### config.mk
export PLATFORM = ihp-sg13g2
export DESIGN_NAME = arb_fifo_scoreboard
export DESIGN_NICKNAME = d
export VERILOG_FILES = /design/src/rtl/arb_fifo_scoreboard.sv
export SDC_FILE = /design/constraint.sdc
export NUM_CORES = 1
export LEC_CHECK = 0
export BUFFER_PORTS_ARGS = -buffer_cell sg13g2_buf_2
export CAP_MARGIN = 20
export CORE_ASPECT_RATIO = 1.4
export CORE_UTILIZATION = 60
export CTS_CLUSTER_DIAMETER = 50
export CTS_CLUSTER_SIZE = 7
export DETAILED_ROUTE_END_ITERATION = 8
export PLACE_DENSITY = 0.88
export SLEW_MARGIN = 20
export SYNTH_ARGS = -nofsm -noshare
export SYNTH_HDL_FRONTEND = slang
export SYNTH_SLANG_ARGS = --single-unit
### constraint.sdc
create_clock -name clk -period 2.4 [get_ports clk]
set_input_delay 0.48 -clock clk [delete_from_list [all_inputs] [get_ports clk]]
set_output_delay 0.48 -clock clk [all_outputs]
set_load 0.02 [all_outputs]
### src/rtl/arb_fifo_scoreboard.sv
// ---------------------------------------------------------------------------
// arb_fifo_scoreboard
//
// Monitors NUM_REQS FIFO channels that share one arbitrated output. The
// block keeps a shadow occupancy count for every channel. On request it
// follows one pushed item through its channel and checks that the item
// leaves the shared output with the same data it entered with.
//
// Flow: start (in IDLE/DONE) arms the block on channel `sel`. The next
// accepted push on that channel is captured together with its queue
// position. Every accepted pop on the channel moves the item one place
// closer to the head. The pop that removes the item compares data_out
// against the captured value. A non-zero timeout_lim bounds the time
// spent waiting for that pop.
//
// Handshake semantics: push[i]/pop[i] are single-cycle strobes with no
// back-pressure. A push counts only when channel i has room, or when a
// pop on the same channel is accepted in the same cycle. A pop counts
// only when channel i is non-empty. Anything that is not accepted is
// dropped silently.
//
// Ports
//   clk           in   clock, rising edge
//   rst           in   synchronous active-low reset
//   start         in   arm request (honoured in IDLE/DONE only)
//   sel           in   channel to track, sampled on an accepted start
//   push/pop      in   per-channel strobes
//   flat_data_in  in   per-channel push data, channel i at [i*WIDTH +: WIDTH]
//   data_out      in   shared FIFO output, valid in any cycle with a pop
//   timeout_lim   in   TRACK cycle budget, 0 = unlimited
//   busy          out  ARMED or TRACK
//   done          out  DONE
//   prop_signal   out  low only after a detected failure
//   timeout       out  failure was a timeout
//   tracked_sel   out  latched channel
//   dbg_state_o   out  FSM state (IDLE=0, ARMED=1, TRACK=2, DONE=3)
//   dbg_pos_o     out  position of the tracked item (0 = head)
//   dbg_wait_o    out  TRACK wait counter
//   dbg_cnt_o     out  packed occupancy counts, channel i at [i*CNTW +: CNTW]
// ---------------------------------------------------------------------------
module arb_fifo_scoreboard #(
   parameter  int NUM_REQS = 4,
   parameter  int WIDTH    = 8,
   parameter  int DEPTH    = 8,
   parameter  int TWID     = 8,
   localparam int SELW     = (NUM_REQS > 1) ? $clog2(NUM_REQS) : 1,
   localparam int CNTW     = $clog2(DEPTH + 1),
   localparam int PTRW     = (DEPTH > 1) ? $clog2(DEPTH) : 1
) (
   input  logic                     clk,
   input  logic                     rst,
   input  logic                     start,
   input  logic [SELW-1:0]          sel,
   input  logic [NUM_REQS-1:0]      push,
   input  logic [NUM_REQS-1:0]      pop,
   input  logic [NUM_REQS*WIDTH-1:0] flat_data_in,
   input  logic [WIDTH-1:0]         data_out,
   input  logic [TWID-1:0]          timeout_lim,
   output logic                     busy,
   output logic                     done,
   output logic                     prop_signal,
   output logic                     timeout,
   output logic [SELW-1:0]          tracked_sel,
   output logic [1:0]               dbg_state_o,
   output logic [PTRW-1:0]          dbg_pos_o,
   output logic [TWID-1:0]          dbg_wait_o,
   output logic [NUM_REQS*CNTW-1:0] dbg_cnt_o
);

   localparam logic [1:0] S_IDLE  = 2'd0;
   localparam logic [1:0] S_ARMED = 2'd1;
   localparam logic [1:0] S_TRACK = 2'd2;
   localparam logic [1:0] S_DONE  = 2'd3;

   logic [1:0]          state_q, state_d;
   logic [SELW-1:0]     tsel_q, tsel_d;
   logic [WIDTH-1:0]    cap_q, cap_d;
   logic [PTRW-1:0]     pos_q, pos_d;
   logic [TWID-1:0]     wait_q, wait_d;
   logic                prop_q, prop_d;
   logic                tmo_q, tmo_d;
   logic [CNTW-1:0]     cnt_q [NUM_REQS];
   logic [CNTW-1:0]     cnt_d [NUM_REQS];

   logic [NUM_REQS-1:0] push_acc;
   logic [NUM_REQS-1:0] pop_acc;

   // Signals of the tracked channel, selected from the per-channel vectors
   logic                trk_push;
   logic                trk_pop;
   logic [WIDTH-1:0]    trk_data;
   logic [CNTW-1:0]     trk_cnt;

   logic                sel_ok;
   logic [TWID-1:0]     wait_inc;

   // ------------------------------------------------------------------------
   // Occupancy tracking. The pop decision is made first because a push into
   // a full channel is legal when a pop frees a slot in the same cycle.
   // ------------------------------------------------------------------------
   always_comb begin
      pop_acc  = '0;
      push_acc = '0;
      for (int i = 0; i < NUM_REQS; i++) begin
         pop_acc[i]  = pop[i] && (cnt_q[i] != '0);
         push_acc[i] = push[i] && ((cnt_q[i] < CNTW'(DEPTH)) || pop_acc[i]);
         cnt_d[i]    = cnt_q[i] + CNTW'(push_acc[i]) - CNTW'(pop_acc[i]);
      end
   end

   always_comb begin
      trk_push = 1'b0;
      trk_pop  = 1'b0;
      trk_data = '0;
      trk_cnt  = '0;
      for (int i = 0; i < NUM_REQS; i++) begin
         if (tsel_q == SELW'(i)) begin
            trk_push = push_acc[i];
            trk_pop  = pop_acc[i];
            trk_data = flat_data_in[i*WIDTH +: WIDTH];
            trk_cnt  = cnt_q[i];
         end
      end
   end

   // SELW can encode values beyond NUM_REQS-1 when NUM_REQS is not a power
   // of two. Such a start is dropped.
   assign sel_ok = (int'(sel) < NUM_REQS);

   // The wait counter saturates instead of wrapping.
   assign wait_inc = (wait_q == '1) ? wait_q : (wait_q + TWID'(1));

   // ------------------------------------------------------------------------
   // Tracking FSM
   // ------------------------------------------------------------------------
   always_comb begin
      state_d = state_q;
      tsel_d  = tsel_q;
      cap_d   = cap_q;
      pos_d   = pos_q;
      wait_d  = wait_q;
      prop_d  = prop_q;
      tmo_d   = tmo_q;

      case (state_q)
         S_IDLE, S_DONE: begin
            if (start && sel_ok) begin
               state_d = S_ARMED;
               tsel_d  = sel;
               prop_d  = 1'b1;
               tmo_d   = 1'b0;
            end
         end

         S_ARMED: begin
            if (trk_push) begin
               // A pop accepted in the same cycle removes an entry ahead of
               // the new item, so the item starts one place closer to the head.
               state_d = S_TRACK;
               cap_d   = trk_data;
               pos_d   = PTRW'(trk_cnt - CNTW'(trk_pop));
               wait_d  = '0;
            end
         end

         S_TRACK: begin
            if (trk_pop && (pos_q == '0)) begin
               // The completing pop wins over a timeout that expires in the same cycle.
               state_d = S_DONE;
               prop_d  = (data_out == cap_q);
            end else begin
               if (trk_pop) begin
                  pos_d = pos_q - PTRW'(1);
               end
               if (timeout_lim != '0) begin
                  wait_d = wait_inc;
                  if (wait_inc >= timeout_lim) begin
                     state_d = S_DONE;
                     tmo_d   = 1'b1;
                     prop_d  = 1'b0;
                  end
               end
            end
         end

         default: state_d = S_IDLE;
      endcase
   end

   always_ff @(posedge clk) begin
      if (!rst) begin
         state_q <= S_IDLE;
         tsel_q  <= '0;
         cap_q   <= '0;
         pos_q   <= '0;
         wait_q  <= '0;
         prop_q  <= 1'b1;
         tmo_q   <= 1'b0;
         for (int i = 0; i < NUM_REQS; i++) begin
            cnt_q[i] <= '0;
         end
      end else begin
         state_q <= state_d;
         tsel_q  <= tsel_d;
         cap_q   <= cap_d;
         pos_q   <= pos_d;
         wait_q  <= wait_d;
         prop_q  <= prop_d;
         tmo_q   <= tmo_d;
         for (int i = 0; i < NUM_REQS; i++) begin
            cnt_q[i] <= cnt_d[i];
         end
      end
   end

   // ------------------------------------------------------------------------
   // Outputs
   // ------------------------------------------------------------------------
   assign busy        = (state_q == S_ARMED) || (state_q == S_TRACK);
   assign done        = (state_q == S_DONE);
   assign prop_signal = prop_q;
   assign timeout     = tmo_q;
   assign tracked_sel = tsel_q;
   assign dbg_state_o = state_q;
   assign dbg_pos_o   = pos_q;
   assign dbg_wait_o  = wait_q;

   always_comb begin
      dbg_cnt_o = '0;
      for (int i = 0; i < NUM_REQS; i++) begin
         dbg_cnt_o[i*CNTW +: CNTW] = cnt_q[i];
      end
   end

endmodule

# Word level (Yosys, flattened, before mapping)
# Memory sizes are Yosys's and may differ from the RTL's.
# Cells that the tools add are included.
[totals]
in_bits = 61
out_inout_bits = 35
ram_bits = 16
elab_cells = 123
regBits = 25
mem_count = 1
[mem_list]
columns = ["name", "depth", "word_bits", "read_ports", "rd_ports_with_merged_regs", "wr", "line_no", "rtl"]
rows = [
  ["cnt_q", 4, 4, 4, 0, 4, "82", "logic [CNTW-1:0] cnt_q [NUM_REQS];"],
]
[op_classes]
n_eq_ne = 16
reduce_logical = 32
n_mux = 47
n_lt_le_gt_ge = 5
addsub = 11
n_bitwise = 4
[op_table]
columns = ["op", "n"]
rows = [
  ["2-to-1 mux 8 bit", 8],
  ["2-to-1 mux 3 bit", 7],
  ["2-to-1 mux 1 bit", 18],
  ["adder 4 x 1 -> 4 bit", 4],
  ["< comparator 4 bit, second input constant", 4],
  ["2-to-1 mux 4 bit", 4],
  ["one-hot mux 8 bit (2 select lines)", 1],
  ["AND reduction 4 bit", 4],
  ["nonzero test 4 bit", 4],
  ["subtractor 4 x 1 -> 4 bit", 4],
  ["!= test 2 bit, second input constant", 6],
  ["2-to-1 mux 2 bit", 5],
  ["logical AND 1 bit", 9],
  ["adder 8 x 1 -> 8 bit, second input constant", 1],
  ["equality test 2 bit, second input constant", 4],
  ["equality test 8 bit", 1],
  ["equality test 8 bit, second input constant", 1],
  [">= comparator 8 bit", 1],
  ["nonzero test 8 bit", 1],
  ["!= test 3 bit, second input constant", 2],
  ["one-hot mux 2 bit (3 select lines)", 1],
  ["one-hot mux 3 bit (2 select lines)", 1],
  ["logical OR 1 bit", 5],
  ["AND reduction 5 bit", 1],
  ["10 further kinds", 18],
]

# Depth between registers and ports, before layout
# Gate-level depths: netlist of run 1.
# An unclocked memory read counts as a cell.
[logic_depth]
ltp_word = 11
mapped_depth = 10
depth_no_buf = 7

# Worst setup path before layout of run 1
# OpenSTA, ideal clock, no wires.
[synth_timing]
path_type = "input-to-reg"
from = "in pop[0]"
to = "reg prop_q, in the netlist prop_signal"
setup_ns = 0.133
n_path_buf = 1
arrival_time_ns = 1.352
setup_slack_ns = 0.914
required_ns = 2.267
cell_stages = 8
path_cell_list = "buf_2 -> nor2b_1 -> a221oi_1 -> nor3_2 -> nand3b_1 -> or3_1 -> nor2_1 -> a221oi_1"
[synth_between]
elab_chain_len = 8
word_cells_on_any_way = 11
cone_classes = "eq/ne (2); mux (6); reduce/logical (3)"
[synth_rtl]
columns = ["element", "line_no", "rtl"]
rows = [
  ["start, declared", "55", "input logic [NUM_REQS-1:0] pop,"],
  ["logical AND 1 bit (*)", "105", "pop_acc[i] = pop[i] && (cnt_q[i] != '0);"],
  ["2-to-1 mux 1 bit (*) (4 in a row)", "117", "if (tsel_q == SELW'(i)) begin"],
  ["logical AND 1 bit (*)", "167", "if (trk_pop && (pos_q == '0)) begin"],
  ["!= test 3 bit (no source line) / 2-to-1 mux 1 bit (equally long branches)", "--", ""],
  ["AND reduction 4 bit (no source line) / one-hot mux 1 bit (2 select lines) (equally long branches)", "--", ""],
  ["end signal, assigned", "208", "prop_q <= prop_d;"],
  ["end, declared", "80", "logic prop_q, prop_d;"],
]
# Every way passes the cells marked *; elsewhere a longest branch is shown, timed or not.
# A chain may end at the register's enable or synchronous reset.

# Worst setup path in the final report of run 1
[layout_timing]
from = "reg wait_q[1], in the netlist dbg_wait_o[1]"
to = "reg state_q[0], in the netlist dbg_state_o[0]"
[layout_between]
elab_chain_len = 5
word_cells_on_any_way = 6
cone_classes = "add/sub (1); order compare (1); eq/ne (2); mux (1); reduce/logical (1)"
[layout_rtl]
columns = ["element", "line_no", "rtl"]
rows = [
  ["start, declared", "79", "logic [TWID-1:0] wait_q, wait_d;"],
  ["start signal, assigned", "207", "wait_q <= wait_d;"],
  ["adder 8 x 1 -> 8 bit / equality test 8 bit (equally long branches)", "131", "assign wait_inc = (wait_q == '1) ? wait_q : (wait_q + TWID'(1));"],
  ["2-to-1 mux 8 bit (*)", "131", ""],
  [">= comparator 8 bit (*)", "177", "if (wait_inc >= timeout_lim) begin"],
  ["!= test 3 bit (no source line) (*)", "--", ""],
  ["AND reduction 4 bit (no source line) (*)", "--", ""],
  ["end signal, assigned", "203", "state_q <= state_d;"],
  ["end, declared", "75", "logic [1:0] state_q, state_d;"],
]
# Marks and branches as above.

==> flow_metrics.tcl, run 1 <==
set metrics [dict create \
    status "finished clean" \
    clock-root-buffer "buf_4" \
    cpMostUsedCell "a221oi_1" \
    setup.worst_path.class "register to register" \
    final-seq-area_mm2 0.00201 \
    die_area_mm2 0.0192 \
    finalInstanceArea_mm2 0.00720 \
    clk_pin_slew_worst_paths_ps 50 \
    fmax_mhz 565 \
    crit_slowest_cell "nand3_1" \
    maxSlewViolCount 0 \
    clk_latency_ps 230 \
    first_iter_violations 313 \
    synthesis.area_mm2 0.00640 \
    drive_above_1_share 0.198 \
    tns_ps 0 \
    grt_overflow 0 \
    grt_max_degree 9 \
    core_mm2 0.0102 \
    rows 31 \
    crit_chain "nand3_1 > nor2_2 > o21ai_1 > a221oi_1 > a221oi_1 > or3_1 > a221oi_1" \
    diodes 0 \
    track_usage 0.0983 \
    layout_commonest_cell "buf_2" \
    layout.nets 631 \
    max_cap_viol_count 0 \
    first_pass_iters 4 \
    io_buffer_count 95 \
    crit_fanout 8 \
    taps 0 \
    arrival_ps 1850 \
    wl_per_cell_um 23.3 \
    avgSynthCellArea_um2 14.6 \
    post-route-period-util 0.738 \
    power.density_mw_per_mm2 232 \
    static-leakage-power_nw 214 \
    drv_fanout 0 \
    mostFrequentLayoutCells "buf_2, o21ai_1, dfrbpq_1, tiehi, a21oi_1" \
    cts_sinks 41 \
    die_h_um 157 \
    ant_nets 0 \
    synth_ff_type "dfrbpq_1" \
    worstMarginPinSlew_ps 441 \
    synth_area_leaders "dfrbpq_1, o21ai_1, mux4_1" \
    cts_tree "done" \
    synth_cell_types 36 \
    netlist.area_leader.share 0.314 \
    rsz0062_at_grt "false" \
    grt_pass1_wl_um 21200 \
    ctsHtreeMaxLevel 3 \
    start_util 0.628 \
    area_delta_synth_final_pct 12.6 \
    holdWs_ps 325 \
    io_pins 96 \
    placed_area_mm2 0.00703 \
    ys_warn_count 1 \
    reg2reg_depth 7 \
    dp_hpwl_um 11000 \
    hold_viol 0 \
    synth_area_leader_cell "dfrbpq_1" \
    ys_ff_latch 41 \
    crit_path_end_kind "register" \
    clockBufferDepth 2 \
    via_per_inst 6.13 \
    max_stage_delay_ps 340 \
    die_w_um 122 \
    setup-violations-final 0 \
    ir_worst_vdd_mv 2.35 \
    yosysSeqAreaShare 0.314 \
    grt_pass1_vias 3282 \
    start_kind "register" \
    antenna_found_initial 0 \
    period_needed_ps 1770 \
    totalWireLength_um 13400 \
    cts-resized-gates 0 \
    slew_headroom 0.824 \
    place.gp.congestion 0.496 \
    drc_errors 0 \
    fin_skew_ps 6.79 \
    worstPathRequired_ps 2480 \
    hold_class "register to register" \
    holdPathStages 2 \
    synth_cells 438 \
    postCtsSetupBuffers 0 \
    nFillCells 541 \
    cts_hold_buf 0 \
    vias 3522 \
    multiInputGateArea_mm2 0.00351 \
    numCtsBuffers 9 \
]
## registers in the layout, summed over array words and instances (netlist names)
name and count:
cap_q 8, cnt_q 16, dbg_pos_o 3, dbg_state_o 2
dbg_wait_o 8, prop_signal 1, timeout 1, tracked_sel 2
## path summary, 6_finish.rpt
| check | start | endpoint | slack [ps] |
|---|---|---|---|
| min reg2reg | cap_q[6]$_SDFFE_PN0P_ | cap_q[6]$_SDFFE_PN0P_ | 330 |
| max reg2reg | dbg_wait_o[1]$_SDFFE_PN0P_ | dbg_state_o[0]$_SDFFE_PN0P_ | 630 |
| max | dbg_wait_o[1]$_SDFFE_PN0P_ | dbg_state_o[0]$_SDFFE_PN0P_ | 630 |
| min | cap_q[6]$_SDFFE_PN0P_ | cap_q[6]$_SDFFE_PN0P_ | 330 |
## per-stage QoR
step	worst slack (ps)	cells	utilization	total power, mW
after CTS	665	575	0.708	1.67
after global placement	565	559	0.691	1.36
final	629	575	0.708	1.67
after detailed placement	552	559	0.691	1.37
after global routing	506	575	0.708	1.74
after floorplan	914	478	-	1.28
## per-layer routing
metal,routed length (µm),track usage
Metal3,4660,0.117
Metal5,42,0
Metal2,7780,0.292
Metal4,888,0.00289
## power breakdown
part           total, mW  internal, mW  switching, mW
Clock              0.307         0.147          0.161
Sequential         0.999         0.969         0.0295
Combinational      0.362         0.171          0.191
Total               1.67          1.29          0.381
## cells by family after synthesis
group | synth area share
AND/OR/NAND/NOR | 0.267
AO/OA/AOI/OAI | 0.183
buffers and inverters | 0.137
flip-flops | 0.314
multiplexers | 0.0740
XOR/XNOR | 0.0250
other | 0.00113
## final cells by class
cell class                 count  share of cell area
clock buffer                   9              0.0181
clock inverter                 7             0.00529
inverter                      23              0.0174
multi-input combinational    327               0.487
sequential                    41               0.279
tie                           41              0.0413
timing repair buffer         127               0.152
## cell usage after synthesis (11+ instances only)
| library cell | n |
|---|---|
| mux4_1 | 11 |
| nor3_1 | 20 |
| a21oi_1 | 39 |
| and2_1 | 13 |
| buf_8 | 14 |
| nor2_1 | 30 |
| nand2b_1 | 25 |
| buf_1 | 16 |
| dfrbpq_1 | 41 |
| nor2b_1 | 13 |
| o21ai_1 | 53 |
| a221oi_1 | 15 |
| inv_1 | 23 |
| nand2_1 | 34 |
## critical path, delay by kind of cell (launching register included)
kind,cells,cell delay (ps)
flip-flops,1,280
AO/OA/AOI/OAI,4,590
AND/OR/NAND/NOR,3,750
Power figures use the tool's default switching activity.
==> inputs of run 2 (changes only) <==
--- a/config.mk
+++ b/config.mk
@@ -8,11 +8,11 @@
 export BUFFER_PORTS_ARGS = -buffer_cell sg13g2_buf_2
 export CAP_MARGIN = 20
 export CORE_ASPECT_RATIO = 1.4
-export CORE_UTILIZATION = 60
+export CORE_UTILIZATION = 56
 export CTS_CLUSTER_DIAMETER = 50
 export CTS_CLUSTER_SIZE = 7
 export DETAILED_ROUTE_END_ITERATION = 8
-export PLACE_DENSITY = 0.88
+export PLACE_DENSITY = 0.83
 export SLEW_MARGIN = 20
 export SYNTH_ARGS = -nofsm -noshare
 export SYNTH_HDL_FRONTEND = slang
==> constraint.sdc (replaced) <==
create_clock -name clk -period 1.8 [get_ports clk]
set_input_delay 0.36 -clock clk [delete_from_list [all_inputs] [get_ports clk]]
set_output_delay 0.36 -clock clk [all_outputs]
set_load 0.02 [all_outputs]
==> run 2 against run 1 <==
Fmax is 11% higher. Critical path depth is 2 higher. Largest power group unchanged. Utilization is 5.9 points lower.
==> flow_metrics.tcl, run 2 (same netlist as run 1, synthesis figures left out) <==
set metrics [dict create \
    status "finished clean" \
    regMostFlops "cnt_q" \
    power.density_mw_per_mm2 306 \
    wl_per_cell_um 23.3 \
    grt_pass1_wl_um 21400 \
    vias 3514 \
    taps 0 \
    maxSlewViolCount 0 \
    start_kind "register" \
    rsz0062_at_grt "false" \
    cts_sinks 41 \
    drc_errors 0 \
    cts-resized-gates 0 \
    grt_max_degree 9 \
    setup_slack_ps 210 \
    grt_pass1_vias 3346 \
    clk_pin_slew_worst_paths_ps 40 \
    largest_register_ffs 16 \
    track_usage 0.0933 \
    area_delta_synth_final_pct 13.5 \
    ir_worst_vdd_mv 4.40 \
    ant_nets 0 \
    mostFrequentLayoutCells "buf_2, o21ai_1, dfrbpq_1, tiehi, buf_1" \
    worstPathRequired_ps 1890 \
    tns_ps 0 \
    ctsHtreeMaxLevel 3 \
    p_switching_mw 0.500 \
    post-route-period-util 0.883 \
    clk_latency_ps 220 \
    max_stage_delay_ps 250 \
    arrival_ps 1680 \
    die_area_mm2 0.0202 \
    first_pass_iters 5 \
    rows 33 \
    cts_tree "done" \
    drv_fanout 0 \
    worstMarginPinSlew_ps 329 \
    crit_slowest_cell "dfrbpq_1" \
    fin_skew_ps 4.54 \
    crit_chain "buf_1 > and2_1 > a221oi_1 > nor3_2 > nor2_1 > o21ai_1 > buf_1 > a22oi_1 > o21ai_1" \
    drive_above_1_share 0.194 \
    clock-root-buffer "buf_4" \
    path_buf_inv 2 \
    cts_hold_buf 0 \
    clockBufferDepth 2 \
    io_pins 96 \
    first_iter_violations 286 \
    slew_headroom 0.869 \
    postCtsSetupBuffers 0 \
    setup.worst_path.class "register to register" \
    antenna_found_initial 0 \
    dp_hpwl_um 11300 \
    layout_commonest_cell "buf_2" \
    crit_fanout 7 \
    start_util 0.571 \
    layout.nets 639 \
    p_clk_frac 0.182 \
    internal_power_mw 1.72 \
    setup-violations-final 0 \
    diodes 0 \
    place.gp.congestion 0.501 \
    seqPwrFrac 0.599 \
    numCtsBuffers 9 \
    die_h_um 161 \
    crit_path_end_kind "register" \
    r2r_slack_ps 210 \
    grt_overflow 0 \
    io_buffer_count 95 \
    period_needed_ps 1590 \
    totalWireLength_um 13600 \
    hold_viol 0 \
    max_cap_viol_count 0 \
    hold_class "register to register" \
    fmax_mhz 629 \
    post-place-ws_ps 163 \
    die_w_um 125 \
    core_mm2 0.0112 \
    static-leakage-power_nw 274 \
    via_per_inst 6.03 \
    total_power_mw 2.22 \
    cp_top_family "compound AO/OA/AOI/OAI gates" \
    swShare 0.225 \
    pwr-share-comb 0.219 \
]
-- run 2: power groups by stage --
stage | clock network, mW | registers (mW) | logic, mW
finish | 0.403 | 1.33 | 0.486
detailed placement | 0 | 1.34 | 0.483
global route | 0.453 | 1.33 | 0.535
global placement | 0 | 1.34 | 0.471
floorplan | 0 | 1.35 | 0.366
CTS | 0.415 | 1.33 | 0.484
-- run 2: path summary, 6_finish.rpt --
| kind | start | to | cells after the start |
|---|---|---|---|
| setup reg to reg | tracked_sel[1]$_SDFFE_PN0P_ | dbg_wait_o[1]$_SDFFE_PN0P_ | 9 |
| hold reg to reg | cap_q[5]$_SDFFE_PN0P_ | cap_q[5]$_SDFFE_PN0P_ | 2 |
| setup / recovery | tracked_sel[1]$_SDFFE_PN0P_ | dbg_wait_o[1]$_SDFFE_PN0P_ | 9 |
| hold / removal | cap_q[5]$_SDFFE_PN0P_ | cap_q[5]$_SDFFE_PN0P_ | 2 |
-- run 2: tightest hold or removal path, stage by stage, from the launching register on --
cell      delay (ps)
dfrbpq_1         190
nand2b_1          40
a21oi_1           50
-- run 2: layer usage --
layer   vias up  routed length [µm]  global-route usage  part of all wire
Metal5        -                  38                   0            0.0028
Metal1     1820                   -                   -                 -
Metal3      128                4580               0.111              0.34
Metal4        7                 818             0.00282             0.060
Metal2     1559                8130               0.282              0.60
-- run 2: layout make-up --
| cell class | count | area (µm²) |
|---|---|---|
| Sequential cell | 41 | 2010 |
| Fill cell | 622 | 3940 |
| Tie cell | 41 | 298 |
| Multi-Input combinational cell | 327 | 3510 |
| Inverter | 23 | 125 |
| Clock buffer | 9 | 131 |
| Timing Repair Buffer | 135 | 1150 |
| Clock inverter | 7 | 38.1 |
-- run 2: metrics by stage --
stage	area, µm²	hold WS (ps)	util	instances
2_1_floorplan	6690	293	-	478
3_3_place_gp	7090	289	0.633	567
3_5_place_dp	7090	310	0.633	567
4_1_cts	7260	323	0.648	583
5_1_grt	7260	345	0.648	583
6_report	7260	320	0.648	583
==> inputs of run 3 (changes only) <==
--- a/config.mk
+++ b/config.mk
@@ -7,12 +7,15 @@
 export LEC_CHECK = 0
 export BUFFER_PORTS_ARGS = -buffer_cell sg13g2_buf_2
 export CAP_MARGIN = 20
+export CELL_PAD_IN_SITES_DETAIL_PLACEMENT = 1
+export CELL_PAD_IN_SITES_GLOBAL_PLACEMENT = 1
 export CORE_ASPECT_RATIO = 1.4
-export CORE_UTILIZATION = 56
+export CORE_UTILIZATION = 43
 export CTS_CLUSTER_DIAMETER = 50
-export CTS_CLUSTER_SIZE = 7
+export CTS_CLUSTER_SIZE = 4
 export DETAILED_ROUTE_END_ITERATION = 8
-export PLACE_DENSITY = 0.83
+export PLACE_DENSITY_LB_ADDON = 0.1
+export SETUP_SLACK_MARGIN = 0.1
 export SLEW_MARGIN = 20
 export SYNTH_ARGS = -nofsm -noshare
 export SYNTH_HDL_FRONTEND = slang
==> run 3 against run 2 <==
Critical path depth unchanged. Largest cell class unchanged. Die area increased by 22%. Sequential share of layout area decreased by 0.38 points. Sequential power about the same. Hold slack got worse by 20 ps. Clock-buffer cell count unchanged. Critical endpoint is now dbg_state_o[0]$_SDFFE_PN0P_. Total power increased by 11%. Global-route usage decreased by 0.81 points. Highest routed layer is now Metal4.
==> flow_metrics.tcl, run 3 (same netlist as run 1, synthesis figures left out) <==
set metrics [dict create \
    status "finished clean" \
    wl_metal2_um 9480 \
    top_layer_used "Metal4" \
    track_usage 0.0851 \
    routed-wl-metal3_um 5240 \
    setup_slack_ps 205 \
    via_per_inst 5.88 \
    ant_nets 0 \
    grt_max_degree 9 \
    post-place-ws_ps 154 \
    layout.nets 640 \
    place.gp.congestion 0.486 \
    clock-root-buffer "buf_8" \
    pwr-share-comb 0.201 \
    core_mm2 0.0144 \
    p_clk_frac 0.258 \
    vias 3434 \
    clk_pin_slew_worst_paths_ps 30 \
    rows 37 \
    drive_above_1_share 0.204 \
    die_area_mm2 0.0248 \
    diodes 0 \
    max_cap_viol_count 0 \
    die_h_um 179 \
    wl_metal4_um 354 \
    clk_latency_ps 180 \
    p_switching_mw 0.553 \
    io_buffer_count 95 \
    taps 0 \
    fmax_mhz 627 \
    largest_register_ffs 16 \
    period_needed_ps 1600 \
    seqPwrFrac 0.540 \
    io_pins 96 \
    hold_class "register to register" \
    area_delta_synth_final_pct 15.1 \
    cts_tree "done" \
    r2r_slack_ps 200 \
    crit_fanout 8 \
    hold_start "timeout$_SDFFE_PN0P_" \
    maxSlewViolCount 0 \
    ctsHtreeMaxLevel 3 \
    worstPathRequired_ps 1830 \
    cts_hold_buf 0 \
    regMostFlops "cnt_q" \
    drv_fanout 0 \
    hold_end "timeout$_SDFFE_PN0P_" \
    mostFrequentLayoutCells "buf_2, o21ai_1, dfrbpq_1, tiehi, a21oi_1" \
    grt_pass1_vias 3539 \
    grt_pass1_wl_um 23700 \
    arrival_ps 1620 \
    tns_ps 0 \
    numCtsBuffers 9 \
    first_pass_iters 4 \
    totalWireLength_um 15100 \
    cts_sinks 41 \
    swShare 0.225 \
    dp_hpwl_um 12500 \
    layout_commonest_cell "buf_2" \
    antenna_found_initial 0 \
    final_util 0.512 \
    crit_path_end_kind "register" \
    hold_viol 0 \
    setup-violations-final 0 \
    start_util 0.445 \
    static-leakage-power_nw 410 \
    slew_headroom 0.859 \
    start_kind "register" \
    power.density_mw_per_mm2 334 \
    final_cell_count_no_fill 584 \
    wl_per_cell_um 25.8 \
    drc_errors 0 \
    rsz0062_at_grt "false" \
    internal_power_mw 1.91 \
    post-route-period-util 0.886 \
    place_inst 566 \
    holdPathStages 2 \
    fin_skew_ps 3.31 \
    worstMarginPinSlew_ps 354 \
    grt_overflow 0 \
    setup.worst_path.class "register to register" \
    first_iter_violations 185 \
    reg2reg_depth 9 \
    r2r_start "dbg_wait_o[2]$_SDFFE_PN0P_" \
    rr_endpoint "dbg_state_o[0]$_SDFFE_PN0P_" \
    ir_worst_vdd_mv 4.11 \
    clockBufferDepth 2 \
    die_w_um 138 \
]
-- run 3: changes by cell type in the layout (fill, tap and decap cells not counted), sizes merged --
cell	previous run	this run
buf	144	145
-- run 3: per-stage QoR --
stage | hold slack [ps] | instance area, µm² | power, mW
6_report | 300 | 7360 | 2.46
5_1_grt | 321 | 7360 | 2.57
4_1_cts | 302 | 7340 | 2.48
3_5_place_dp | 293 | 7090 | 1.84
3_3_place_gp | 290 | 7090 | 1.83
2_1_floorplan | 293 | 6690 | 1.71
-- run 3: per-layer routing --
layer	GRT usage	vias to the layer above
Metal5	0	-
Metal4	0.00136	0
Metal3	0.101	65
Metal2	0.262	1539
Metal1	-	1830
-- run 3: what timing repair did --
item / CTS / global route
endpoints found under the setup margin: 0 / 2
setup buffers: 0 / 2
resized for setup: 0 / 2
-- run 3: power by group through the flow --
stage	clock network [mW]	registers, mW	logic (mW)
4_1_cts	0.649	1.33	0.498
3_5_place_dp	0	1.34	0.497
6_report	0.636	1.33	0.495
2_1_floorplan	0	1.35	0.366
5_1_grt	0.689	1.34	0.548
3_3_place_gp	0	1.34	0.486
-- run 3: final cells by class --
type                       count  area (µm²)
inverter                      23         125
tie                           41         298
clock inverter                 7        38.1
clock buffer                   9         212
fill                        1089        7010
sequential                    41        2010
multi-input combinational    327        3510
timing repair buffer         136        1170
-- run 3: critical path, cell delays in order (launching register included) --
cell	delay, ps
dfrbpq_1	180
buf_1	160
and3_2	220
and3_2	200
a21oi_1	80
o21ai_1	110
a221oi_1	60
buf_2	110
or3_1	160
a221oi_1	160
-- run 3: worst max path at each step --
stage                                    start                     endpoint  slack (ps)  cells past startpoint
global route        dbg_wait_o[2]$_SDFFE_PN0P_     prop_signal$_SDFFE_PN1P_         100                      9
global placement                       push[0]        cap_q[1]$_SDFFE_PN0P_         180                      8
floorplan           dbg_wait_o[1]$_SDFFE_PN0P_  dbg_state_o[0]$_SDFFE_PN0P_         360                     10
detailed placement                     push[0]        cap_q[3]$_SDFFE_PN0P_         150                      8
finish              dbg_wait_o[2]$_SDFFE_PN0P_  dbg_state_o[0]$_SDFFE_PN0P_         200                      9
CTS                 dbg_wait_o[2]$_SDFFE_PN0P_  dbg_state_o[0]$_SDFFE_PN0P_         180                      8
